$ cat src/rtl/mips_pkg.sv
// mips_pkg: shared EX-stage types and constants for the sequential multiplier.
package mips_pkg;
  localparam int DATA_W = 32;
  localparam int CNT_W = $clog2(DATA_W + 1);
  typedef enum logic [1:0] {
    IDLE = 2'b00,
    RUN  = 2'b01,
    DONE = 2'b10
  } state_t;
endpackage

$ cat src/rtl/booth_step.sv
// booth_step: one radix-2 Booth iteration -- add/subtract M per {Q[0], q_1}, then arithmetic shift right.
module booth_step
  import mips_pkg::*;
#(
  parameter int WIDTH = DATA_W
) (
  input  logic [WIDTH:0]   i_a,
  input  logic [WIDTH-1:0] i_q,
  input  logic             i_q_1,
  input  logic [WIDTH:0]   i_m,
  output logic [WIDTH:0]   o_a,
  output logic [WIDTH-1:0] o_q,
  output logic             o_q_1
);
  logic [WIDTH:0] w_sum;
  always_comb begin
    w_sum = ({i_q[0], i_q_1} == 2'b01) ? i_a + i_m :
            ({i_q[0], i_q_1} == 2'b10) ? i_a - i_m : i_a;
    o_a   = {w_sum[WIDTH], w_sum[WIDTH:1]};
    o_q   = {w_sum[0], i_q[WIDTH-1:1]};
    o_q_1 = i_q[0];
  end
endmodule

$ cat src/rtl/booth_multiplier.sv
// booth_multiplier: sequential signed radix-2 Booth multiplier, one step per clock.
module booth_multiplier
  import mips_pkg::*;
#(
  parameter int WIDTH = DATA_W
) (
  input  logic               clk,
  input  logic               rst_n,
  input  logic               start,
  input  logic [WIDTH-1:0]   multiplicand,
  input  logic [WIDTH-1:0]   multiplier,
  output logic               busy,
  output logic               done,
  output logic [2*WIDTH-1:0] product
);
  localparam int CW = $clog2(WIDTH + 1);
  state_t           r_state, w_next;
  logic [WIDTH:0]   r_a, r_m, w_a;
  logic [WIDTH-1:0] r_q, w_q;
  logic             r_q_1, w_q_1;
  logic [CW-1:0]    r_count;
  logic [2*WIDTH-1:0] r_product;
  logic             w_accept, w_last;

  booth_step #(.WIDTH(WIDTH)) u_step (
    .i_a   (r_a),
    .i_q   (r_q),
    .i_q_1 (r_q_1),
    .i_m   (r_m),
    .o_a   (w_a),
    .o_q   (w_q),
    .o_q_1 (w_q_1)
  );

  // start is only honoured outside RUN, including the DONE cycle
  always_comb begin
    w_accept = start && (r_state != RUN);
    w_last   = (r_state == RUN) && (r_count == CW'(1));
    w_next   = w_accept ? RUN : (r_state == DONE) ? IDLE : w_last ? DONE : r_state;
  end

  always_ff @(posedge clk) begin
    if (!rst_n) r_state <= IDLE;
    else r_state <= w_next;
  end

  always_ff @(posedge clk) begin
    if (!rst_n) begin
      r_a       <= '0;
      r_q       <= '0;
      r_q_1     <= 1'b0;
      r_m       <= '0;
      r_count   <= '0;
      r_product <= '0;
    end else if (w_accept) begin
      r_a     <= '0;
      r_q     <= multiplier;
      r_q_1   <= 1'b0;
      r_m     <= {multiplicand[WIDTH-1], multiplicand};
      r_count <= CW'(WIDTH);
    end else if (r_state == RUN) begin
      r_a     <= w_a;
      r_q     <= w_q;
      r_q_1   <= w_q_1;
      r_count <= r_count - CW'(1);
      if (w_last) r_product <= {w_a[WIDTH-1:0], w_q};
    end
  end

  assign busy    = (r_state == RUN);
  assign done    = (r_state == DONE);
  assign product = r_product;
endmodule
$ cat config.mk
export PLATFORM = asap7
export DESIGN_NAME = booth_multiplier
export DESIGN_NICKNAME = d
export VERILOG_FILES = /design/src/rtl/mips_pkg.sv /design/src/rtl/booth_step.sv /design/src/rtl/booth_multiplier.sv
export SDC_FILE = /design/constraint.sdc
export NUM_CORES = 1
export LEC_CHECK = 0
export BUFFER_PORTS_ARGS = -buffer_cell BUFx4_ASAP7_75t_R
export CAP_MARGIN = 20
export CORE_UTILIZATION = 44
export CORNER = WC
export DETAILED_ROUTE_END_ITERATION = 6
export SYNTH_ARGS = -nofsm -noshare
export SYNTH_HDL_FRONTEND = slang
export SYNTH_SLANG_ARGS = --single-unit
$ cat constraint.sdc
# times in ps, capacitances in fF
create_clock -name clk -period 1860 [get_ports clk]
set_input_delay 0 -clock clk [delete_from_list [all_inputs] [get_ports clk]]
set_output_delay 0 -clock clk [all_outputs]
set_load 1 [all_outputs]
==> results of run 1 <==
==> state kept, by name, summed over array words and instances, names as in the netlist <==
name     count
r_m         32
r_a         32
r_count      6
r_state      2
r_q_1        1
product     64
r_q         32
==> power groups by stage <==
stage	Clock (uW)	Combinational, uW	Sequential [uW]
floorplan	0	79.8	99.7
global placement	0	86.5	103
detailed placement	0	86.6	103
CTS	80.5	93.8	101
global route	83.4	98.4	101
finish	79.5	94.3	101
==> kinds of logic (layout without fill, tap and decap cells) <==
kind of cell    Yosys count  in the layout  share of synthesized area (%)
compound gates          478            478                           31.1
xor+xnor                 75             75                           6.58
fa+ha+maj                43             43                           3.23
buf+inv                 376            578                           12.5
flops                   169            169                           26.8
simple gates            400            400                           19.8
==> synthesized netlist by cell type (all sizes together) (15+ instances only) <==
master | instances | area share, %
AO32 | 15 | 0.95
OR4 | 19 | 1.1
NOR2 | 29 | 1.4
AND3 | 36 | 1.7
DFFHQN | 169 | 27
MAJ | 39 | 2.8
NAND2 | 125 | 5.9
AOI211 | 39 | 3.7
OAI21 | 26 | 1.6
AO21 | 83 | 3.9
AND2 | 65 | 3.1
XOR2 | 15 | 1.3
XNOR2 | 60 | 5.3
OR3 | 40 | 1.9
OAI22 | 15 | 1.2
OA211 | 161 | 10
OA21 | 69 | 3.8
AOI21 | 21 | 1.3
OR2 | 58 | 2.8
AO22 | 17 | 1.2
INV | 174 | 4.1
BUF | 202 | 8.4
==> worst min-delay path, delay by kind of cell <==
kind | cells | cell delay [ps]
buf+inv | 2 | 101
compound gates | 1 | 57
==> per-layer routing <==
| metal | vias up | part of all wire, % | track usage (%) |
|---|---|---|---|
| M1 | 5614 | - | - |
| M2 | 8120 | 42 | 26.5 |
| M3 | 727 | 49 | 22.5 |
| M4 | 109 | 6.9 | 2.00 |
| M5 | 0 | 2.3 | 2.38 |
| M6 | 0 | 0 | 0 |
| M7 | - | 0 | 0 |
==> cell type report <==
type | count | area, um2
inverter | 174 | 7.65
sequential | 169 | 49.3
multi-input combinational | 996 | 112
fill | 2167 | 202
clock inverter | 11 | 2.70
tap | 150 | 4.37
timing repair buffer | 372 | 31.1
clock buffer | 21 | 4.24
==> what timing repair did <==
item                      in CTS  in global routing
hold buffers                 227                  1
setup buffers                  0                  0
hold endpoints to repair      92                  1
==> worst max path at each step <==
stage                            to  cells past startpoint  slack [ps]
2_1_floorplan  r_a[30]$_SDFFE_PP0P_                     18        1011
3_3_place_gp   r_a[30]$_SDFFE_PP0P_                     16         992
6_report       r_a[30]$_SDFFE_PP0P_                     16         969
4_1_cts        r_a[30]$_SDFFE_PP0P_                     16         979
3_5_place_dp   r_a[30]$_SDFFE_PP0P_                     16         989
5_1_grt        r_a[30]$_SDFFE_PP0P_                     16         950
==> stage by stage <==
stage	setup WS (ps)	instances	util, %	area (um2)	total power [uW]
2_1_floorplan	1011	1541	-	184	180
4_1_cts	979	1892	51.0	211	275
3_3_place_gp	992	1633	45.3	187	190
3_5_place_dp	989	1633	45.3	187	190
5_1_grt	950	1893	51.0	211	283
6_report	969	1893	51.0	211	274
==> metrics.yaml, run 1 <==
status:
  status: "complete, no violations"
finish:
  layout.cells.most_common_list: "BUFx2_ASAP7_75t_R, INVx1_ASAP7_75t_R, DFFHQNx1_ASAP7_75t_R, OA211x2_ASAP7_75t_R, BUFx4_ASAP7_75t_R"
  share_of_cells_above_drive_strength_1_pct: 51.1
  layout_commonest_cell: "BUFx2_ASAP7_75t_R"
  area_added_between_synthesis_and_finish_pct: 14.7
  finalNetCount: 1801
  n_antenna_cell: 0
setup_path:
  reg2reg_slack_ps: 969
  critical_path_arrival_ps: 1015
  worstPathRequired_ps: 1984
  worst-path-buf-inv: 1
  cell_chain_of_the_critical_path: "XNOR2x1, AND2x2, AO32x1, AO221x1, AOI21x1, OAI21x1, OA21x2, AO21x1, MAJx2, MAJx2, FAx1, INVx1, OA211x2, AO21x1, OR2x2, OA211x2"
  startpoint: "r_m[9]$_SDFFE_PN0P_"
  criticalPathCategory: "reg -> reg"
  worst_r2r_path_depth: 16
  reg2reg_to: "r_a[30]$_SDFFE_PP0P_"
  timing.critical_path.slowest_cell_delay_ps: 130
  startpoint_type: "flip-flop"
  crit_fanout: 9
  path_delay_family: "compound AO/OA/AOI/OAI gates"
  endpoint_kind: "flip-flop"
  start_of_the_worst_register_to_register_path: "r_m[9]$_SDFFE_PN0P_"
  cp_slowest_cell: "DFFHQNx1_ASAP7_75t_R"
placement:
  hpwlAfterDp_um: 3170
  portBuffers: 132
  globalplace.congestion: 0.590
logic_synthesis:
  share_of_flip_flops_with_an_asynchronous_set_or_reset_pct: 0
  mappedNetlistArea_um2: 184
  yosys_most_used_dff: "DFFHQNx1_ASAP7_75t_R"
  synth_seq_cells: 169
  total_number_of_yosys_warnings: 1
  seq_area_frac_synth_pct: 26.8
  syn-instance-count: 1541
  synth.net_count: 1612
  synthDistinctLibCells: 44
  avgSynthCellArea_um2: 0.119
global_route:
  globalRouteTotalUtil_pct: 11.0
  grt_max_degree: 96
  first_global_vias: 13200
  grt_first_pass_wirelength_um: 7060
  grt_overflow_total: 0
detailed_routing:
  route.vias.total: 14600
  dr.first_iter.drc_count: 352
  m2_length_um: 1930
  vias_per_cell: 7.70
  wl_m3_um: 2250
  drt.antenna.violating_nets: 0
  route.detailed.wl_per_inst_um: 2.43
  drc: 0
  routed_wirelength_um: 4610
  detail_route.first_pass.iterations: 4
  m4RoutedLength_um: 320
timing:
  finalSetupViolCount: 0
  tightestPinTransition_ps: 284
  timing.final.hold_violations: 0
  max_freq_mhz: 1120
  setup_tns_ps: 0
  timing.final.max_slew_violations: 0
  timing.clock.skew_ps: 10.2
  maxSlewHeadroom_pct: 11.3
  hold_slack_ps: 9.74
  grt_setup_unrepaired: "false"
  finalCritPeriodShare_pct: 47.9
  layout_min_cycle_time_ps: 891
power:
  power_report.internal_total_uw: 182
  clockPowerShare_pct: 29.0
  ir_drop_v: 0.000521
  netSwitchingFraction_pct: 32.8
  comb_power_share_pct: 34.4
  power.share.sequential_pct: 36.7
  p_leak_uw: 2.78
  power.density_mw_per_mm2: 1300
  power_switching_uw: 90.2
clock_network:
  cts.htree.levels: 4
  tritoncts: "done"
  cts.sinks: 169
  worst_setup_hold_path_clk_slew_ps: 29
  max-clock-path-buffers: 2
  clk-insertion-delay-late_ps: 135
  root_buffer: "BUFx4_ASAP7_75t_R"
  count_of_cells_resized_by_post_cts_repair: 0
  tritoncts.num_buffers: 17
floorplan:
  initial_core_util_pct: 44.5
  die_width_um: 22.4
  core_area_um2: 413
  fp.dieArea_um2: 504
  placement_rows: 75
  chipHeight_um: 22.4
  ioPinCount: 133
min_path:
  worst_hold_path.num_cells: 3
  min_to: "product[61]$_SDFFE_PN0P_"
  worst_hold_path_type: "in -> reg"
  worst_hold_startpoint: "rst_n"
flow_run:
  drv_cap: 0
(Power assumes the default switching activity.)
==> run 2, diff against run 1 <==
--- a/config.mk
+++ b/config.mk
@@ -10,6 +10,7 @@
 export CORE_UTILIZATION = 44
 export CORNER = WC
 export DETAILED_ROUTE_END_ITERATION = 6
+export PLACE_DENSITY = 0.66
 export SYNTH_ARGS = -nofsm -noshare
 export SYNTH_HDL_FRONTEND = slang
 export SYNTH_SLANG_ARGS = --single-unit
==> constraint.sdc (replaced) <==
# times in ps, capacitances in fF
create_clock -name clk -period 805 [get_ports clk]
set_input_delay 0 -clock clk [delete_from_list [all_inputs] [get_ports clk]]
set_output_delay 0 -clock clk [all_outputs]
set_load 1 [all_outputs]
==> metrics.yaml, run 2 (synthesis gave the netlist of run 1 again) <==
status:
  status: "complete, no violations"
timing:
  setup_tns_ps: 0  # unchanged
  finalSetupViolCount: 0  # unchanged
  timing.final.hold_violations: 0  # unchanged
  max_freq_mhz: 1260  # +12%
  timing.clock.skew_ps: 12.2  # +2.06 ps
  timing.final.max_slew_violations: 0  # unchanged
  maxSlewHeadroom_pct: 12.5  # +1.2 points
  finalCritPeriodShare_pct: 98.4  # +51 points
  grt_setup_unrepaired: "true"
  post-route-worst-setup-slack_ps: 12.5  # -956 ps
  layout_min_cycle_time_ps: 792  # -98.9 ps
  tightestPinTransition_ps: 280  # -3.85 ps
detailed_routing:
  drc: 0  # unchanged
  detail_route.first_pass.iterations: 4  # unchanged
  route.vias.total: 15200  # +4.1%
  routed_wirelength_um: 4630  # +0.54%
  route.detailed.wl_per_inst_um: 2.33  # -4.3%
  vias_per_cell: 7.62  # -0.96%
  dr.first_iter.drc_count: 376  # +6.8%
  drt.antenna.violating_nets: 0  # unchanged
setup_path:
  crit_fanout: 4  # -5
  startpoint_type: "flip-flop"
  criticalPathCategory: "reg -> reg"
  start_of_the_worst_register_to_register_path: "r_a[10]$_SDFFE_PP0P_"
  reg2reg_to: "product[62]$_SDFFE_PN0P_"
  endpoint_kind: "flip-flop"
  reg2reg_slack_ps: 13  # -956 ps
  startpoint: "r_a[10]$_SDFFE_PP0P_"
  worst_r2r_path_depth: 16  # unchanged
  critical_path_arrival_ps: 917  # -98 ps
  setup.worst_path.end: "product[62]$_SDFFE_PN0P_"
  worstPathRequired_ps: 929  # -1054 ps
floorplan:
  fp.dieArea_um2: 504  # unchanged
  die_width_um: 22.4  # unchanged
  ioPinCount: 133  # unchanged
  placement_rows: 75  # unchanged
  initial_core_util_pct: 44.5  # unchanged
  core_area_um2: 413  # unchanged
  chipHeight_um: 22.4  # unchanged
clock_network:
  worst_setup_hold_path_clk_slew_ps: 28  # about the same
  count_of_cells_resized_by_post_cts_repair: 0  # unchanged
  clk-insertion-delay-late_ps: 138  # +3 ps
  cts.sinks: 169  # unchanged
  root_buffer: "BUFx4_ASAP7_75t_R"
  tritoncts: "done"
  tritoncts.num_buffers: 17  # unchanged
  cts.htree.levels: 4  # unchanged
  max-clock-path-buffers: 2  # unchanged
min_path:
  worst_hold_path.num_cells: 5  # +2
  worst_hold_path_type: "in -> reg"
global_route:
  grt_max_degree: 66  # -31%
  grt_first_pass_wirelength_um: 7160  # +1.5%
  grt_overflow_total: 0  # unchanged
  globalRouteTotalUtil_pct: 11.0  # +0.020 points
  first_global_vias: 13800  # +4.5%
finish:
  area_added_between_synthesis_and_finish_pct: 18.9
  layout.filler_cells: 2117  # -2.3%
  largest_register_ff_count: 64  # unchanged
  n_antenna_cell: 0  # unchanged
  finalNetCount: 1897  # +5.3%
  share_of_cells_above_drive_strength_1_pct: 53.6  # +2.6 points
  final_design_area_no_fill_um2: 219  # +3.6%
  layout.cells.most_common_list: "BUFx2_ASAP7_75t_R, INVx1_ASAP7_75t_R, DFFHQNx1_ASAP7_75t_R, OA211x2_ASAP7_75t_R, BUFx4_ASAP7_75t_R"
  layout_commonest_cell: "BUFx2_ASAP7_75t_R"
power:
  ir_drop_v: 0.00127  # +140%
  power.density_mw_per_mm2: 2950  # +130%
  p_leak_uw: 2.91  # +4.5%
  post-layout-total-power_uw: 646  # +140%
placement:
  place_ws_ps: 22.7  # -967 ps
  placement.cell_area_um2: 192  # +2.6%
  globalplace.congestion: 0.597  # +1.2%
  portBuffers: 132  # unchanged
  hpwlAfterDp_um: 3270  # +3.3%
flow_run:
  drv_cap: 0  # unchanged
run 2: changes by cell type in the layout (fill, tap and decap cells not counted):
cell,delta
CKINVDCx9p33_ASAP7_75t_R,+1
CKINVDCx6p67_ASAP7_75t_R,+1
BUFx6f_ASAP7_75t_R,-1
INVx3_ASAP7_75t_R,-1
BUFx4f_ASAP7_75t_R,-1
BUFx5_ASAP7_75t_R,+4
BUFx3_ASAP7_75t_R,+1
BUFx2_ASAP7_75t_R,+92
run 2: cell type report:
| class | instances | area, um2 | area share (%) |
|---|---|---|---|
| Tap cell | 150 | 4.37 | 2.00 |
| Clock inverter | 12 | 3.38 | 1.55 |
| Timing Repair Buffer | 468 | 38.2 | 17.5 |
| Multi-Input combinational cell | 996 | 112 | 51.0 |
| Clock buffer | 20 | 4.13 | 1.89 |
| Sequential cell | 169 | 49.3 | 22.5 |
| Inverter | 174 | 7.65 | 3.50 |
run 2: critical path, stage by stage, from the launching register on:
cell	delay (ps)
DFFHQNx1_ASAP7_75t_R	99
XNOR2x2_ASAP7_75t_R	65
AND2x2_ASAP7_75t_R	33
AO32x1_ASAP7_75t_R	55
AO221x1_ASAP7_75t_R	56
AOI21x1_ASAP7_75t_R	33
OAI21x1_ASAP7_75t_R	24
OA21x2_ASAP7_75t_R	41
AO21x1_ASAP7_75t_R	34
MAJx2_ASAP7_75t_R	43
MAJx2_ASAP7_75t_R	45
FAx1_ASAP7_75t_R	53
INVx1_ASAP7_75t_R	20
OA211x2_ASAP7_75t_R	49
AO21x1_ASAP7_75t_R	38
OR2x2_ASAP7_75t_R	36
OA211x2_ASAP7_75t_R	55
run 2: repair_timing:
item                                   4_1_cts  5_1_grt
hold buffers                               255        1
setup buffers                                0        2
setup endpoints to repair                    0        2
endpoints found under the hold margin       84        1
run 2: power by group:
| part | switching [uW] | internal [uW] | total, uW |
|---|---|---|---|
| clock network | 91.3 | 95.2 | 187 |
| registers | 12.1 | 213 | 225 |
| logic | 111 | 120 | 234 |
| total | 215 | 428 | 646 |
run 2: per-layer routing:
layer  part of all wire, %  global-route usage [%]  routed length, um
M4                     9.2                    2.53                424
M7                       0                       0                  0
M5                     2.3                    2.25                106
M3                      49                    22.4               2270
M6                       0                       0                  0
M2                      39                    26.3               1830
run 2: worst min path at each step:
stage	end	slack, ps	startpoint
floorplan	r_q[0]$_SDFFE_PN0P_	41	multiplier[0]
global placement	r_m[7]$_SDFFE_PN0P_	68	multiplicand[7]
detailed placement	r_m[10]$_SDFFE_PN0P_	68	multiplicand[10]
CTS	r_m[16]$_SDFFE_PN0P_	0.9	multiplicand[16]
global route	r_m[31]$_SDFFE_PN0P_	2	multiplicand[31]
finish	r_m[31]$_SDFFE_PN0P_	6	multiplicand[31]
run 2: through the flow:
step                      hold WS [ps]  instances  util (%)
after floorplan                   40.5       1541         -
after global placement            67.7       1699      46.5
after detailed placement          67.8       1699      46.5
after CTS                        0.898       1986      52.8
after global routing              1.71       1989      52.9
final                             6.48       1989      52.9
==> run 3, diff against run 2 <==
--- a/config.mk
+++ b/config.mk
@@ -10,7 +10,7 @@
 export CORE_UTILIZATION = 44
 export CORNER = WC
 export DETAILED_ROUTE_END_ITERATION = 6
-export PLACE_DENSITY = 0.66
+export PLACE_DENSITY = 0.68
 export SYNTH_ARGS = -nofsm -noshare
 export SYNTH_HDL_FRONTEND = slang
 export SYNTH_SLANG_ARGS = --single-unit
==> metrics.yaml, run 3 (synthesis gave the netlist of run 1 again) <==
detailed_routing:
  routed_wirelength_um: 4650  # +0.50%
  m2_length_um: 1770  # -3.1%
  m4RoutedLength_um: 444  # +4.7%
  vias_per_cell: 7.67  # +0.58%
  drt.antenna.violating_nets: 0  # unchanged
  wl_m3_um: 2330  # +2.6%
  route.vias.total: 15000  # -1.1%
  dr.first_iter.drc_count: 329  # -13%
  drc: 0  # unchanged
  route.detailed.wl_per_inst_um: 2.38  # +2.2%
  detail_route.first_pass.iterations: 4  # unchanged
timing:
  finalCritPeriodShare_pct: 98.2  # -0.20 points
  max_freq_mhz: 1260  # +0.21%
  finalSetupViolCount: 0  # unchanged
  grt_setup_unrepaired: "true"
  timing.final.hold_violations: 0  # unchanged
  timing.clock.skew_ps: 14.2  # +1.95 ps
  timing.final.max_slew_violations: 0  # unchanged
  post-route-worst-setup-slack_ps: 14.2  # +1.63 ps
  maxSlewHeadroom_pct: 3.91  # -8.6 points
  tightestPinTransition_ps: 307  # +27.4 ps
  layout_min_cycle_time_ps: 791  # -1.63 ps
global_route:
  first_global_vias: 13600  # -1.5%
  globalRouteTotalUtil_pct: 11.0  # -0.037 points
  grt_max_degree: 96  # +45%
  grt_overflow_total: 0  # unchanged
  grt_first_pass_wirelength_um: 7110  # -0.77%
setup_path:
  setup.worst_path.end: "product[62]$_SDFFE_PN0P_"
  reg2reg_to: "product[62]$_SDFFE_PN0P_"
  critical_path_arrival_ps: 913  # -3 ps
  worstPathRequired_ps: 927  # -2 ps
  startpoint: "r_a[10]$_SDFFE_PP0P_"
  criticalPathCategory: "reg -> reg"
  start_of_the_worst_register_to_register_path: "r_a[10]$_SDFFE_PP0P_"
  endpoint_kind: "flip-flop"
  startpoint_type: "flip-flop"
  crit_fanout: 4  # unchanged
  reg2reg_slack_ps: 14  # +2 ps
  worst_r2r_path_depth: 16  # unchanged
flow_run:
  drv_cap: 0  # unchanged
placement:
  place_ws_ps: 21.8  # -0.818 ps
  globalplace.congestion: 0.606  # +1.5%
  portBuffers: 132  # unchanged
  placement.cell_area_um2: 192  # about the same
  hpwlAfterDp_um: 3260  # -0.28%
clock_network:
  cts.htree.levels: 4  # unchanged
  worst_setup_hold_path_clk_slew_ps: 29  # about the same
  tritoncts.num_buffers: 17  # unchanged
  clk-insertion-delay-late_ps: 136  # -2 ps
  tritoncts: "done"
  cts.sinks: 169  # unchanged
  root_buffer: "BUFx4_ASAP7_75t_R"
  max-clock-path-buffers: 2  # unchanged
  count_of_cells_resized_by_post_cts_repair: 0  # unchanged
finish:
  n_antenna_cell: 0  # unchanged
  finalNetCount: 1864  # -1.7%
  largest_register_ff_count: 64  # unchanged
  layout_commonest_cell: "BUFx2_ASAP7_75t_R"
  layout.core_utilization_pct: 52.3  # -0.63 points
  ff_latch_area_um2: 49.3  # unchanged
  share_of_cells_above_drive_strength_1_pct: 52.7  # -0.87 points
  layout.filler_cells: 2136  # +0.90%
  multi_input_area_um2: 112  # unchanged
  layout.cells.most_common_list: "BUFx2_ASAP7_75t_R, INVx1_ASAP7_75t_R, DFFHQNx1_ASAP7_75t_R, OA211x2_ASAP7_75t_R, BUFx4_ASAP7_75t_R"
  area_added_between_synthesis_and_finish_pct: 17.4
  final_design_area_no_fill_um2: 216  # -1.2%
floorplan:
  chipHeight_um: 22.4  # unchanged
  ioPinCount: 133  # unchanged
  core_area_um2: 413  # unchanged
  fp.dieArea_um2: 504  # unchanged
  placement_rows: 75  # unchanged
  initial_core_util_pct: 44.5  # unchanged
  die_width_um: 22.4  # unchanged
power:
  power.density_mw_per_mm2: 2980  # +0.92%
  p_leak_uw: 2.87  # -1.3%
  post-layout-total-power_uw: 644  # -0.28%
  ir_drop_v: 0.00134  # +5.3%
status:
  status: "complete, no violations"
min_path:
  worst_hold_path_type: "in -> reg"
[run 3: worst min-delay path by stage]
stage                                start                   end  slack (ps)  cells after the start
after floorplan              multiplier[0]   r_q[0]$_SDFFE_PN0P_          41                      3
after global placement    multiplicand[24]  r_m[24]$_SDFFE_PN0P_          68                      2
after detailed placement   multiplicand[9]   r_m[9]$_SDFFE_PN0P_          68                      2
after CTS                  multiplicand[4]   r_m[4]$_SDFFE_PN0P_         0.7                      5
after global routing      multiplicand[16]  r_m[16]$_SDFFE_PN0P_           2                      5
final                     multiplicand[16]  r_m[16]$_SDFFE_PN0P_          11                      5
[run 3: per-stage QoR]
step	hold slack [ps]	instances	setup TNS [ps]
3_3_place_gp	67.7	1697	0
4_1_cts	0.672	1947	0
5_1_grt	2.25	1955	-3.28
6_report	10.6	1955	0
2_1_floorplan	40.5	1541	-76.9
3_5_place_dp	67.8	1697	0
[run 3: report_power, final]
group / switching [uW] / leakage (uW) / internal (uW)
registers: 12.2 / 0.451 / 213
clock network: 87.3 / 0.117 / 101
logic: 110 / 2.31 / 117
total: 210 / 2.87 / 431
[run 3: final cells by class]
class | instances | share of cell area [%]
timing repair buffer | 435 | 16.6
sequential | 169 | 22.8
multi-input combinational | 996 | 51.7
inverter | 174 | 3.54
tap | 150 | 2.02
clock buffer | 20 | 2.06
clock inverter | 11 | 1.33
[run 3: what timing repair did]
action	4_1_cts	5_1_grt
endpoints found under the hold margin	84	5
setup buffers	0	3
endpoints found under the setup margin	0	2
hold buffers	219	5
[run 3: routing by layer]
layer  GRT usage (%)  up-vias  part of all wire [%]
M1                 -     5736                     -
M2              25.3     8254                    38
M3              23.0      887                    50
M4              2.72      113                   9.5
M5              2.15        0                   2.3
M6                 0        0                     0
M7                 0        -                     0
[run 3: worst max-delay path, cell delays in order, from the launching register on]
cell and delay [ps]:
DFFHQNx1_ASAP7_75t_R 99, XNOR2x2_ASAP7_75t_R 65, AND2x2_ASAP7_75t_R 33, AO32x1_ASAP7_75t_R 55, AO221x1_ASAP7_75t_R 57, AOI21x1_ASAP7_75t_R 30
OAI21x1_ASAP7_75t_R 24, OA21x2_ASAP7_75t_R 41, AO21x1_ASAP7_75t_R 34, MAJx2_ASAP7_75t_R 44, MAJx2_ASAP7_75t_R 45, FAx1_ASAP7_75t_R 54
INVx1_ASAP7_75t_R 20, OA211x2_ASAP7_75t_R 49, AO21x1_ASAP7_75t_R 38, OR2x2_ASAP7_75t_R 36, OA211x2_ASAP7_75t_R 56
